==> config.mk <==
export PLATFORM = asap7
export DESIGN_NAME = ps2_scancode_receiver
export DESIGN_NICKNAME = d
export VERILOG_FILES = /design/src/rtl/ps2_scancode_receiver.sv
export SDC_FILE = /design/constraint.sdc
export NUM_CORES = 1
export LEC_CHECK = 0
export BUFFER_PORTS_ARGS = -buffer_cell BUFx2_ASAP7_75t_R
export CAP_MARGIN = 10
export CELL_PAD_IN_SITES_DETAIL_PLACEMENT = 1
export CELL_PAD_IN_SITES_GLOBAL_PLACEMENT = 1
export CORE_MARGIN = 1
export CORE_UTILIZATION = 45
export CORNER = WC
export DETAILED_ROUTE_END_ITERATION = 10
export PLACE_DENSITY = 0.74
export SETUP_SLACK_MARGIN = 5.0
export SLEW_MARGIN = 20
export SYNTH_ARGS = -nofsm -noshare
export SYNTH_HDL_FRONTEND = slang
export SYNTH_SLANG_ARGS = --single-unit
==> constraint.sdc <==
# times in ps, capacitances in fF
create_clock -name Pixelclock -period 660 [get_ports Pixelclock]
set_input_delay 132 -clock Pixelclock [delete_from_list [all_inputs] [get_ports Pixelclock]]
set_output_delay 132 -clock Pixelclock [all_outputs]
set_load 1 [all_outputs]
==> src/rtl/ps2_scancode_receiver.sv <==
// PS/2 keyboard frame receiver: conditions the raw lines, decodes 11-bit frames
// and tracks make/break prefixes to present the currently held key.
module ps2_scancode_receiver #(
  parameter int FILTER           = 8,
  parameter int TIMEOUT          = 50000,
  parameter bit CLEAR_ON_RELEASE = 1'b1
) (
  input  logic       Pixelclock,
  input  logic       reset,
  input  logic       ps2_clk,
  input  logic       ps2_data,
  output logic [7:0] character,
  output logic       new_code,
  output logic [7:0] rx_byte,
  output logic       rx_valid,
  output logic       frame_error
);

  localparam int TW = $clog2(TIMEOUT + 1);

  typedef enum logic [1:0] {IDLE, SHIFT, CHECK} rxState_t;

  rxState_t    r_state;
  logic [1:0]  r_clkSync;
  logic [1:0]  r_dataSync;
  logic        r_filtClk;
  logic [3:0]  r_filtCnt;
  logic        r_fall;
  logic [3:0]  r_bitCnt;
  logic [7:0]  r_shift;
  logic        r_parity;
  logic        r_stop;
  logic [TW-1:0] r_timer;
  logic        r_brk;
  logic        w_data;
  logic        w_goodFrame;

  assign w_data      = r_dataSync[1];
  assign w_goodFrame = r_stop & (^{r_shift, r_parity});

  // Synchronise both lines; the filtered clock only follows after FILTER agreeing
  // samples, and the strobe is raised on the same edge the filter falls.
  always_ff @(posedge Pixelclock) begin
    if (reset) begin
      r_clkSync  <= 2'b11;
      r_dataSync <= 2'b11;
      r_filtClk  <= 1'b1;
      r_filtCnt  <= '0;
      r_fall     <= 1'b0;
    end else begin
      r_clkSync  <= {r_clkSync[0], ps2_clk};
      r_dataSync <= {r_dataSync[0], ps2_data};
      r_fall     <= 1'b0;
      if (r_clkSync[1] == r_filtClk) begin
        r_filtCnt <= '0;
      end else if (r_filtCnt == 4'(FILTER - 1)) begin
        r_filtClk <= r_clkSync[1];
        r_filtCnt <= '0;
        r_fall    <= ~r_clkSync[1];
      end else begin
        r_filtCnt <= r_filtCnt + 4'd1;
      end
    end
  end

  // Frame state machine with registered outputs. 0xE0 carries no state: only the
  // low byte of an extended code ever reaches character.
  always_ff @(posedge Pixelclock) begin
    if (reset) begin
      r_state     <= IDLE;
      r_bitCnt    <= '0;
      r_shift     <= '0;
      r_parity    <= 1'b0;
      r_stop      <= 1'b0;
      r_timer     <= '0;
      r_brk       <= 1'b0;
      character   <= 8'h00;
      rx_byte     <= 8'h00;
      new_code    <= 1'b0;
      rx_valid    <= 1'b0;
      frame_error <= 1'b0;
    end else begin
      new_code    <= 1'b0;
      rx_valid    <= 1'b0;
      frame_error <= 1'b0;
      case (r_state)
        IDLE: begin
          if (r_fall) begin
            if (!w_data) begin
              r_state  <= SHIFT;
              r_bitCnt <= 4'd1;
              r_timer  <= '0;
            end else begin
              frame_error <= 1'b1;
            end
          end
        end
        SHIFT: begin
          if (r_fall) begin
            r_timer  <= '0;
            r_bitCnt <= r_bitCnt + 4'd1;
            if (r_bitCnt <= 4'd8) begin
              r_shift <= {w_data, r_shift[7:1]};
            end else if (r_bitCnt == 4'd9) begin
              r_parity <= w_data;
            end else begin
              r_stop  <= w_data;
              r_state <= CHECK;
            end
          end else if (r_timer == TW'(TIMEOUT - 1)) begin
            frame_error <= 1'b1;
            r_state     <= IDLE;
            r_bitCnt    <= '0;
          end else begin
            r_timer <= r_timer + TW'(1);
          end
        end
        CHECK: begin
          r_state  <= IDLE;
          r_bitCnt <= '0;
          if (w_goodFrame) begin
            rx_byte  <= r_shift;
            rx_valid <= 1'b1;
            if (r_shift == 8'hF0) begin
              r_brk <= 1'b1;
            end else if (r_shift != 8'hE0) begin
              r_brk <= 1'b0;
              if (!r_brk) begin
                if (r_shift != character) begin
                  character <= r_shift;
                  new_code  <= 1'b1;
                end
              end else if (CLEAR_ON_RELEASE && (r_shift == character)) begin
                character <= 8'h00;
                new_code  <= 1'b1;
              end
            end
          end else begin
            frame_error <= 1'b1;
          end
        end
        default: r_state <= IDLE;
      endcase
    end
  end

endmodule

==> results of run 1 <==
## cells by family after synthesis
logic type	after synthesis	share of synthesized area [%]
buffers and inverters	83	12.01
AND/OR/NAND/NOR	122	24.66
XOR/XNOR	24	8.584
flip-flops	62	39.72
AO/OA/AOI/OAI	61	15.02
## per-layer routing
metal / part of all wire (%) / global-route usage [%] / routed length [µm]
M2: 43 / 14.06 / 316
M3: 51 / 12.98 / 376
M4: 4.6 / 2.389 / 34
M5: 1.9 / 1.908 / 14
M6: 0 / 0 / 0
M7: 0 / 0 / 0
## where the power goes
group	switching [mW]	total (mW)	internal (mW)
Combinational	0.00183	0.00311	0.000807
Sequential	0.000235	0.0875	0.0871
Clock	0.0296	0.0511	0.0215
Total	0.0317	0.142	0.109
## final timing paths
kind | from | endpoint | slack, ps | cells after the start
setup reg to reg | r_timer[0] | r_timer[9] | 117 | 7
hold / removal | r_dataSync[0] | r_dataSync[1] | 62 | 1
setup / recovery | r_timer[0] | r_timer[9] | 117 | 7
hold reg to reg | r_dataSync[0] | r_dataSync[1] | 62 | 1
## stage by stage
stage | cell area (µm²) | cells | util, % | setup WS [ps]
floorplan | 45.52 | 352 | - | 166.5
global placement | 45.94 | 410 | 47.31 | 140.2
detailed placement | 45.94 | 410 | 47.31 | 125.4
CTS | 47.21 | 425 | 48.62 | 117.9
global route | 47.21 | 425 | 48.62 | 95.42
finish | 47.21 | 425 | 48.62 | 116.9
## layout by cell type (no fill, tap or decap), types with 11 or more instances in the layout
| master | instances |
|---|---|
| OR2x2 | 11 |
| AND3x1 | 21 |
| DFFHQNx1 | 62 |
| OR4x1 | 12 |
| NAND2x1 | 23 |
| AO21x1 | 13 |
| BUFx2 | 34 |
| OA211x2 | 23 |
| OAI21x1 | 12 |
| XNOR2x2 | 13 |
| INVx1 | 45 |
| OR3x1 | 20 |
## state kept, by name (all words and copies together) (netlist names)
signal       flops
new_code         1
r_timer         16
frame_error      1
r_brk            1
rx_valid         1
r_bitCnt         4
r_filtCnt        4
r_fall           1
r_state          2
r_stop           1
r_clkSync        2
rx_byte          8
r_shift          8
r_parity         1
character        8
r_dataSync       2
r_filtClk        1
## worst max-delay path, delay by kind of cell (launching register included)
| family | cells | cell delay, ps |
|---|---|---|
| compound gates | 1 | 100 |
| xor+xnor | 1 | 39 |
| flops | 1 | 116 |
| simple gates | 5 | 264 |
## final cells by class
| cell class | count | area share, % |
|---|---|---|
| clock buffer | 15 | 2.687 |
| inverter | 45 | 4.169 |
| multi-input combinational | 207 | 46.54 |
| sequential | 62 | 38.30 |
| tap | 72 | 4.447 |
| timing repair buffer | 24 | 3.860 |
==> summary.md, run 1 <==
| Metric | Value |
|---|---|
| Result of the run | finished, final reports clean |
| CTS Buf Count | 9 |
| Yosys warning total | 1 |
| Proportion of synthesized chip area in sequential cells | 39.72% |
| Critical Path Sink Type | flip-flop |
| Multi-input logic area | 21.97 µm² |
| Number of distinct library cell variants in the gate-level netlist after synthesis | 27 |
| Post-synth top cells | DFFHQNx1, INVx1, BUFx2 |
| Via count normalized by instance count | between 6 and 7 |
| Final weighted congestion in routability-driven placement | 0.5263 |
| CTS tree | done |
| Initial core utilization | 46.88% |
| Net count after synthesis | 356 |
| Total inserted antenna cells | 0 |
| Worst clock skew | 7.376 ps |
| H-tree levels | 3 |
| Most numerous cell on the critical path | OR4x1 |
| Total chip power | 141.7 µW |
| 1st-iter DRT viols | 51 |
| Peak ir drop on the vdd network | roughly 1.1 mV |
| Die height | approximately 12 µm |
| Min Tclk post-route | 543.1 ps |
| Worst Hold Slack | approximately 62 ps |
| Worst path slowest cell | DFFHQNx1 |
| Post-synthesis cell area | 45.52 µm² |
| Share of layout cells above drive strength 1 | between 30% and 40% |
| Hold buffers post-CTS | 0 |
| Total of flip-flops plus latches after synthesis | between 60 and 70 |
| WL final | roughly 740 µm |
| Overflow after GRT | 0 |
| Setup Total Neg Slack | 0 ps |
| Peak clock frequency supported by timing | 1841 MHz |
| Cells traversed along the worst timing path | OR4x1 > NOR2x1 > AND3x1 > AO21x1 > OR4x1 > XOR2x2 > AND2x2 |
| Number of fillers in the final layout | 647 |
| Root Driver | BUFx2 |
| Synthesized area per cell | 0.1293 µm² |
| Final-report hold violation count | 0 |
| Number of max-slew violations in the final report | 0 |
| Normalized max-slew margin | 44.56% |
| Worst Path Class, Setup | flip-flop to flip-flop |
| Count of nets left with antenna violations after detail routing | 0 |
| Number of standard cells after synthesis | 352 |
| Worst path required time | 731 ps |
| Clock network latency to the later pin of the worst-skew pair | 92 ps |
| Crit path launch type | flip-flop |
| TritonCTS sink count | 62 |
| Register cell area after layout | around 18 µm² |
| First-pass GRT wire length | 1222 µm |
| Number of global-route vias before repair | 2622 |
| Async set-reset flop share out of synthesis | 0% |
| Maximum fanout count along the critical path | 16 |
| RSZ-0062 raised after global routing | no |
| Final cycle utilization of the critical path | 82.28% |
| Cell with the most instances after synthesis | DFFHQNx1 |
| Count of cells resized by post-cts repair | 0 |
| Fin nets | 353 |
| Largest net degree at the start of global routing | 27 |
| Quantity of I/O buffers inserted on ports | 22 |
| Total global routing track utilization | approximately 6.4% |
| Placed wire-length estimate | 537.6 µm |
| Area growth from synthesis to layout | 3.715% |
| Number of max-capacitance violations reported | 0 |
| Setup Buffers After CTS | 0 |
| Slew @ Worst Pin | 177.4 ps |
| Standard-cell rows | 36 |
| Top-area cell type share of the netlist area | 39.72% |
| Max Buffers Root-to-Sink | 2 |
| Total vias in the final route | 2752 |
| Biggest area contributors in the synthesized netlist | DFFHQNx1, OA211x2, XNOR2x2 |
| Count of pins on the block boundary | 23 |
| Placeable core area | roughly 97 µm² |
| CP peak stage delay | 116 ps |
| Cell accounting for the most synthesized area | DFFHQNx1 |
| Most frequently used flop master after synthesis | DFFHQNx1 |
| Clock-pin slew on the worst setup and hold paths | 45 ps |
| Hold WC Path Type | flip-flop to flip-flop |
| Arrival time of data at the critical path endpoint | approximately 610 ps |
| Pleak | around 650 nW |
| Pre-Repair DR Iteration Count | 3 |
| Total setup violations reported at the end of the flow | 0 |
| Final routed DRC violation total | 0 |
| Power density over cell area | approximately 3000 nW/µm² |
| DIE WIDTH | about 12 µm |
| Floorplan die area | approximately 150 µm² |
| Mean routed wirelength per cell | 1.746 µm |
No activity file was read; power rests on OpenSTA's default activity.
==> run 2, diff against run 1 <==
--- a/config.mk
+++ b/config.mk
@@ -10,10 +10,10 @@
 export CELL_PAD_IN_SITES_DETAIL_PLACEMENT = 1
 export CELL_PAD_IN_SITES_GLOBAL_PLACEMENT = 1
 export CORE_MARGIN = 1
-export CORE_UTILIZATION = 45
+export CORE_UTILIZATION = 44
 export CORNER = WC
 export DETAILED_ROUTE_END_ITERATION = 10
-export PLACE_DENSITY = 0.74
+export PLACE_DENSITY = 0.75
 export SETUP_SLACK_MARGIN = 5.0
 export SLEW_MARGIN = 20
 export SYNTH_ARGS = -nofsm -noshare
==> constraint.sdc (replaced) <==
# times in ps, capacitances in fF
create_clock -name Pixelclock -period 470 [get_ports Pixelclock]
set_input_delay 94 -clock Pixelclock [delete_from_list [all_inputs] [get_ports Pixelclock]]
set_output_delay 94 -clock Pixelclock [all_outputs]
set_load 1 [all_outputs]
==> run 2 against run 1 <==
  * The run now ends with negative setup slack unresolved
  * Sequential cell count is the same
  * Cell count increased by 14%
  * Cell area increased by 13%
  * Non-clock buffer count grew 54
  * Sequential share of layout area decreased by 4.3 points
  * Clock power grew to 2.8 times the previous value
  * Count of clock-buffer cells in the layout grew 1
  * Largest power group is now clock
  * Wire length increased by 16%
  * First-iteration DRC count rose by 29%
==> summary.md, run 2 (same netlist as run 1, synthesis figures left out) <==
| Metric | Value |
|---|---|
| Power density over cell area | 5040 nW/µm² (was 3002 nW/µm²) |
| Peak clock frequency supported by timing | 2109 MHz (was 1841 MHz) |
| Hold buffers post-CTS | 0 (unchanged) |
| Final routed DRC violation total | 0 (unchanged) |
| Multi-input logic area | 22.28 µm² (was 21.97 µm²) |
| Number of fillers in the final layout | 685 (was 647) |
| Post-route core utilization | 52.68% (was 48.62%) |
| DIE WIDTH | 12.17 µm (was 12.06 µm) |
| Total setup violations reported at the end of the flow | 8 (was 0) |
| Smallest setup slack after layout | -4.093 ps (was 116.9 ps) |
| Floorplan die area | 148.1 µm² (was 145.4 µm²) |
| RSZ-0062 raised after global routing | yes (was no) |
| H-tree levels | 3 (unchanged) |
| Largest net degree at the start of global routing | 20 (was 27) |
| Share of layout cells above drive strength 1 | 41.56% (was 30.88%) |
| Final cycle utilization of the critical path | 100.9% (was 82.28%) |
| Worst Path Class, Setup | flip-flop to flip-flop (unchanged) |
| Crit path launch type | flip-flop (unchanged) |
| Total vias in the final route | 3100 (was 2752) |
| End of the worst hold path | r_clkSync[0] (was r_dataSync[1]) |
| Critical path's top delay family | simple AND/OR/NAND/NOR gates (unchanged) |
| Die height | 12.17 µm (was 12.06 µm) |
| Slew @ Worst Pin | 144.9 ps (was 177.4 ps) |
| Max Buffers Root-to-Sink | 2 (unchanged) |
| Most common cell after layout, fill and taps aside | BUFx2 (was DFFHQNx1) |
| Clock power frac | 52.5% (was 36.1%) |
| Number of buffers and inverters on the critical path | 0 (unchanged) |
| Quantity of I/O buffers inserted on ports | 22 (unchanged) |
| CTS tree | done (unchanged) |
| 1st-iter DRT viols | 66 (was 51) |
| Reg-to-reg setup timing slack | -4 ps (was 117 ps) |
| Combinational Power Share | 1.7% (was 2.2%) |
| Area growth from synthesis to layout | 16.75% (was 3.715%) |
| Number of max-slew violations in the final report | 0 (unchanged) |
| Number of max-capacitance violations reported | 0 (unchanged) |
| Arrival time of data at the critical path endpoint | 550 ps (was 614 ps) |
| Commonest non-fill, non-tap cells in the layout | BUFx2, DFFHQNx1, INVx1 (was DFFHQNx1, INVx1, BUFx2) |
| Peak ir drop on the vdd network | 2.311 mV (was 1.082 mV) |
| Register cell area after layout | 18.08 µm² (unchanged) |
| Total global routing track utilization | 7.317% (was 6.436%) |
| WL final | 862 µm (was 742 µm) |
| Violations in the final reports | negative setup slack |
| Setup slack after placement | -0.06736 ps (was 125.4 ps) |
| Relative contribution of sequential cells to total power | 45.8% (was 61.7%) |
| Hold Crit Start | ps2_clk (was r_dataSync[0]) |
| Mean routed wirelength per cell | 1.785 µm (was 1.746 µm) |
| Count of pins on the block boundary | 23 (unchanged) |
| Clock-pin slew on the worst setup and hold paths | 54 ps (was 45 ps) |
| Setup crit start | r_shift[6] (was r_timer[0]) |
| Count of nets left with antenna violations after detail routing | 0 (unchanged) |
| Pre-Repair DR Iteration Count | 2 (was 3) |
| Result of the run | complete, but fails checks (was finished, final reports clean) |
| Total chip power | 267.9 µW (was 141.7 µW) |
| Placeable core area | 100.9 µm² (was 97.10 µm²) |
| Count of non-filler cells in the finished layout | 483 (was 425) |
| Worst path required time | 546 ps (was 731 ps) |
| Int Pwr | 216.6 µW (was 109.4 µW) |
| Overflow after GRT | 0 (unchanged) |
| Min Tclk post-route | 474.1 ps (was 543.1 ps) |
| Root Driver | BUFx2 (unchanged) |
| Standard-cell rows | 37 (was 36) |
| CP peak stage delay | 111 ps (was 116 ps) |
| Maximum fanout count along the critical path | 5 (was 16) |
| Worst clock skew | 9.648 ps (was 7.376 ps) |
| Via count normalized by instance count | 6.418 (was 6.475) |
| Switching pwr | 50.52 µW (was 31.66 µW) |
| Clock network latency to the later pin of the worst-skew pair | 97 ps (was 92 ps) |
| Initial core utilization | 45.12% (was 46.88%) |
| Normalized max-slew margin | 54.72% (was 44.56%) |
| RR Endpoint | character[4] (was r_timer[9]) |
| Final weighted congestion in routability-driven placement | 0.5500 (was 0.5263) |
| Critical Path Sink Type | flip-flop (unchanged) |
| CTS Buf Count | 9 (unchanged) |
| Final-report hold violation count | 0 (unchanged) |
| Largest register FFs | 16 (unchanged) |
| Cells traversed along the worst timing path | XNOR2x2 > AND4x1 > AND5x1 > XNOR2x2 > AND4x2 > AND4x1 > AO21x1 (was OR4x1 > NOR2x1 > AND3x1 > AO21x1 > OR4x1 > XOR2x2 > AND2x2) |
| TritonCTS sink count | 62 (unchanged) |
| Post-Place Cell Area | 49.22 µm² (was 45.94 µm²) |
| Depth of the worst register-to-register path | 7 (unchanged) |
| Hold WC Path Type | input port to flip-flop (was flip-flop to flip-flop) |
| Switching part of the total power | 18.86% (was 22.34%) |
| Pleak | 778.3 nW (was 645.1 nW) |
| Placed wire-length estimate | 607.4 µm (was 537.6 µm) |
| Number of cells traversed by the worst hold path | 2 (was 1) |
| Summed area of non-filler cells in the final layout | 53.14 µm² (was 47.21 µm²) |
| Biggest register | r_timer (unchanged) |
| Fin nets | 408 (was 353) |
| DP Cell Count | 456 (was 410) |
| Number of global-route vias before repair | 3036 (was 2622) |
| Total inserted antenna cells | 0 (unchanged) |
| Worst path slowest cell | DFFHQNx1 (unchanged) |
| First-pass GRT wire length | 1397 µm (was 1222 µm) |
| Worst flop-to-flop path startpoint | r_shift[6] (was r_timer[0]) |
-- run 2: changes by cell type in the layout (fill, tap and decap cells not counted), sizes merged --
| cell | change |
|---|---|
| AND4 | +1 |
| BUF | +55 |
-- run 2: layout make-up --
class,instances,area share (%)
clock buffer,16,5.267
inverter,45,3.704
multi-input combinational,208,41.92
timing repair buffer,78,11.03
sequential,62,34.02
tap,74,4.060
-- run 2: how the worst max path moves through the flow --
stage / to / cells after the start / slack [ps]
6_report: character[4] / 7 / -4
5_1_grt: character[4] / 7 / -20
4_1_cts: rx_byte[7] / 8 / -2
3_5_place_dp: character[5] / 7 / -0.07
3_3_place_gp: rx_byte[2] / 8 / 9
2_1_floorplan: rx_byte[3] / 10 / -21
-- run 2: worst reg2reg max path: stages, from the launching register on --
cell and delay (ps):
DFFHQNx1 111, XNOR2x2 54, AND4x1 43, AND5x1 61, XNOR2x2 45, AND4x2 66
AND4x1 50, AO21x1 25
-- run 2: repair_timing --
action	in CTS	in global routing
resized for setup	2	5
gates cloned	1	0
setup buffers	4	6
endpoints found under the setup margin	22	22
pin swaps	8	5
-- run 2: through the flow --
step / TNS, ps / hold WS [ps]
2_1_floorplan: -156.6 / 67.36
3_3_place_gp: 0 / 67.55
3_5_place_dp: -0.06736 / 68.67
4_1_cts: -2.248 / 19.95
5_1_grt: -192.6 / 12.28
6_report: -17.56 / 22.86
-- run 2: power by group through the flow --
stage	registers [mW]	clock network, mW	logic [mW]
after floorplan	0.128	0	0.00362
after global placement	0.128	0	0.00440
after detailed placement	0.128	0	0.00442
after CTS	0.123	0.141	0.00444
after global routing	0.123	0.145	0.00467
final	0.123	0.141	0.00443
-- run 2: per-layer routing --
metal	routed length [µm]	track usage [%]	part of all wire, %	up-vias
M1	-	-	-	1262
M2	349	15.63	40	1721
M3	449	15.46	52	94
M4	42	1.684	4.9	23
M5	21	2.875	2.4	0
M6	0	0	0	0
M7	0	0	0	-
==> run 3, diff against run 2 <==
--- a/config.mk
+++ b/config.mk
@@ -14,7 +14,7 @@
 export CORNER = WC
 export DETAILED_ROUTE_END_ITERATION = 10
 export PLACE_DENSITY = 0.75
-export SETUP_SLACK_MARGIN = 5.0
+export SETUP_SLACK_MARGIN = 15.0
 export SLEW_MARGIN = 20
 export SYNTH_ARGS = -nofsm -noshare
 export SYNTH_HDL_FRONTEND = slang
==> run 3 against run 2 <==
  * The flow still finishes with violations (negative setup slack)
  * Cell area is 4.6% lower
  * Register-to-register slack about the same
  * Sequential cell count unchanged
  * Clock skew rose by 0.12 ps
  * Clock power down 36%
  * Die area did not move
  * Setup slack better by 1.4 ps
  * Highest routed layer unchanged
  * Sequential share of layout area increased by 1.7 points
  * Sequential power about the same
  * Global-route usage is 0.13 points lower
  * Fmax is 0.30% higher
==> summary.md, run 3 (same netlist as run 1, synthesis figures left out) <==
| Metric | Value |
|---|---|
| Quantity of I/O buffers inserted on ports | 22 (unchanged) |
| Setup Total Neg Slack | -7.752 ps (was -17.56 ps) |
| RSZ-0062 raised after global routing | yes (unchanged) |
| Multi-input logic area | 22.23 µm² (was 22.28 µm²) |
| Die height | 12.17 µm (unchanged) |
| Violations in the final reports | negative setup slack (unchanged) |
| Cells traversed along the worst timing path | XNOR2x2 > AND4x1 > AND5x1 > XNOR2x2 > AND4x2 > AND4x1 > AO21x1 (unchanged) |
| Total vias in the final route | 2939 (was 3100) |
| Switching part of the total power | 22.58% (was 18.86%) |
| 1st-iter DRT viols | 64 (was 66) |
| TritonCTS sink count | 62 (unchanged) |
| Combinational Power Share | 2.0% (was 1.7%) |
| Final cycle utilization of the critical path | 100.6% (was 100.9%) |
| DIE WIDTH | 12.17 µm (unchanged) |
| Normalized max-slew margin | 53.82% (was 54.72%) |
| Pre-Repair DR Iteration Count | 3 (was 2) |
| DP Cell Count | 440 (was 456) |
| M2 Use GR | 15.54% (was 15.63%) |
| Initial core utilization | 45.12% (unchanged) |
| Worst clock skew | 9.770 ps (was 9.648 ps) |
| Slew @ Worst Pin | 147.8 ps (was 144.9 ps) |
| Placeable core area | 100.9 µm² (unchanged) |
| Largest net degree at the start of global routing | 23 (was 20) |
| Routing layer with the top usage in global route | M2 (unchanged) |
| Mean routed wirelength per cell | 1.757 µm (was 1.785 µm) |
| Min Tclk post-route | 472.7 ps (was 474.1 ps) |
| Maximum fanout count along the critical path | 5 (unchanged) |
| Result of the run | complete, but fails checks (unchanged) |
| Switching pwr | 49.19 µW (was 50.52 µW) |
| Smallest setup slack after layout | -2.685 ps (was -4.093 ps) |
| CTS tree | done (unchanged) |
| Number of max-slew violations in the final report | 0 (unchanged) |
| Setup slack after placement | -11.34 ps (was -0.06736 ps) |
| Count of pins on the block boundary | 23 (unchanged) |
| Crit path launch type | flip-flop (unchanged) |
| Standard-cell rows | 37 (unchanged) |
| CP peak stage delay | 108 ps (was 111 ps) |
| Biggest register | r_timer (unchanged) |
| Clock network latency to the later pin of the worst-skew pair | 96 ps (was 97 ps) |
| Peak clock frequency supported by timing | 2116 MHz (was 2109 MHz) |
| Total setup violations reported at the end of the flow | 4 (was 8) |
| Commonest non-fill, non-tap cells in the layout | DFFHQNx1, BUFx2, INVx1 (was BUFx2, DFFHQNx1, INVx1) |
| WL final | 817 µm (was 862 µm) |
| Largest register FFs | 16 (unchanged) |
| First-pass GRT wire length | 1365 µm (was 1397 µm) |
| Placed wire-length estimate | 593.7 µm (was 607.4 µm) |
| Int Pwr | 167.9 µW (was 216.6 µW) |
| Hold WC Path Type | input port to flip-flop (unchanged) |
| Total global routing track utilization | 7.189% (was 7.317%) |
| Worst path required time | 543 ps (was 546 ps) |
| Area growth from synthesis to layout | 11.34% (was 16.75%) |
| Final routed DRC violation total | 0 (unchanged) |
| Register cell area after layout | 18.08 µm² (unchanged) |
| Share of layout cells above drive strength 1 | 38.36% (was 41.56%) |
| Max Buffers Root-to-Sink | 2 (unchanged) |
| Total inserted antenna cells | 0 (unchanged) |
| Most common cell after layout, fill and taps aside | DFFHQNx1 (was BUFx2) |
| M4 usage | 2.245% (was 1.684%) |
| Count of non-filler cells in the finished layout | 465 (was 483) |
| Root Driver | BUFx2 (unchanged) |
| Via count normalized by instance count | 6.320 (was 6.418) |
| Fin nets | 390 (was 408) |
| Pleak | 724.8 nW (was 778.3 nW) |
| Critical Path Sink Type | flip-flop (unchanged) |
| Final weighted congestion in routability-driven placement | 0.5305 (was 0.5500) |
| Count of nets left with antenna violations after detail routing | 0 (unchanged) |
| Number of global-route vias before repair | 2997 (was 3036) |
| Overflow after GRT | 0 (unchanged) |
| Relative contribution of sequential cells to total power | 56.3% (was 45.8%) |
| Clock-pin slew on the worst setup and hold paths | 54 ps (about the same) |
| Worst path slowest cell | DFFHQNx1 (unchanged) |
| Worst Path Class, Setup | flip-flop to flip-flop (unchanged) |
| Number of max-capacitance violations reported | 0 (unchanged) |
| Global Route M3 Usage | 14.94% (was 15.46%) |
| Power density over cell area | 4298 nW/µm² (was 5040 nW/µm²) |
| H-tree levels | 3 (unchanged) |
| Peak ir drop on the vdd network | 2.356 mV (was 2.311 mV) |
| Worst Hold Slack | 23.60 ps (was 22.86 ps) |
| Clock power frac | 41.7% (was 52.5%) |
| CTS Buf Count | 9 (unchanged) |
| Arrival time of data at the critical path endpoint | 545 ps (was 550 ps) |
| Number of fillers in the final layout | 687 (was 685) |
| Floorplan die area | 148.1 µm² (unchanged) |
| Final-report hold violation count | 0 (unchanged) |
## run 3: area by class of cell
type | count | share of cell area [%]
Timing Repair Buffer | 59 | 8.918
Tap cell | 74 | 4.258
Multi-Input combinational cell | 209 | 43.87
Clock inverter | 4 | 0.5754
Inverter | 45 | 3.913
Clock buffer | 12 | 2.791
Sequential cell | 62 | 35.67
## run 3: final timing paths
kind,from,end,slack (ps),cells past startpoint
setup reg to reg,r_shift[6],character[5],-3,7
hold reg to reg,r_dataSync[0],r_dataSync[1],65,1
hold / removal,ps2_clk,r_clkSync[0],24,2
setup / recovery,r_shift[6],character[5],-3,7
## run 3: critical path: cells and delay by family, from the launching register on
family | cells | cell delay [ps]
AND/OR/NAND/NOR | 4 | 213
flip-flops | 1 | 108
AO/OA/AOI/OAI | 1 | 27
XOR/XNOR | 2 | 100
## run 3: stage by stage
| step | utilization [%] | power, mW | instance area, µm² |
|---|---|---|---|
| final | 50.24 | 0.2178 | 50.68 |
| after global routing | 50.24 | 0.2241 | 50.68 |
| after CTS | 50.07 | 0.2194 | 50.51 |
| after detailed placement | 47.61 | 0.1325 | 48.03 |
| after global placement | 47.61 | 0.1325 | 48.03 |
| after floorplan | - | 0.1317 | 45.61 |
## run 3: power by group through the flow
| stage | Clock, mW | Sequential [mW] | Combinational [mW] |
|---|---|---|---|
| 6_report | 0.0908 | 0.123 | 0.00433 |
| 5_1_grt | 0.0967 | 0.123 | 0.00464 |
| 4_1_cts | 0.0923 | 0.123 | 0.00439 |
| 3_5_place_dp | 0 | 0.128 | 0.00437 |
| 3_3_place_gp | 0 | 0.128 | 0.00436 |
| 2_1_floorplan | 0 | 0.128 | 0.00362 |
## run 3: repair_timing
item / in CTS / in global routing
hold buffers: 0 / 0
gates resized for setup: 3 / 1
setup endpoints to repair: 20 / 23
setup buffers: 5 / 2
cloned: 2 / 0
hold endpoints to repair: 0 / 0
pin swaps: 17 / 18
## run 3: routing by layer
| metal | wire length (µm) | vias to the layer above |
|---|---|---|
| M5 | 18 | 0 |
| M4 | 43 | 21 |
| M6 | 0 | 0 |
| M1 | - | 1226 |
| M3 | 415 | 89 |
| M2 | 340 | 1603 |
| M7 | 0 | - |
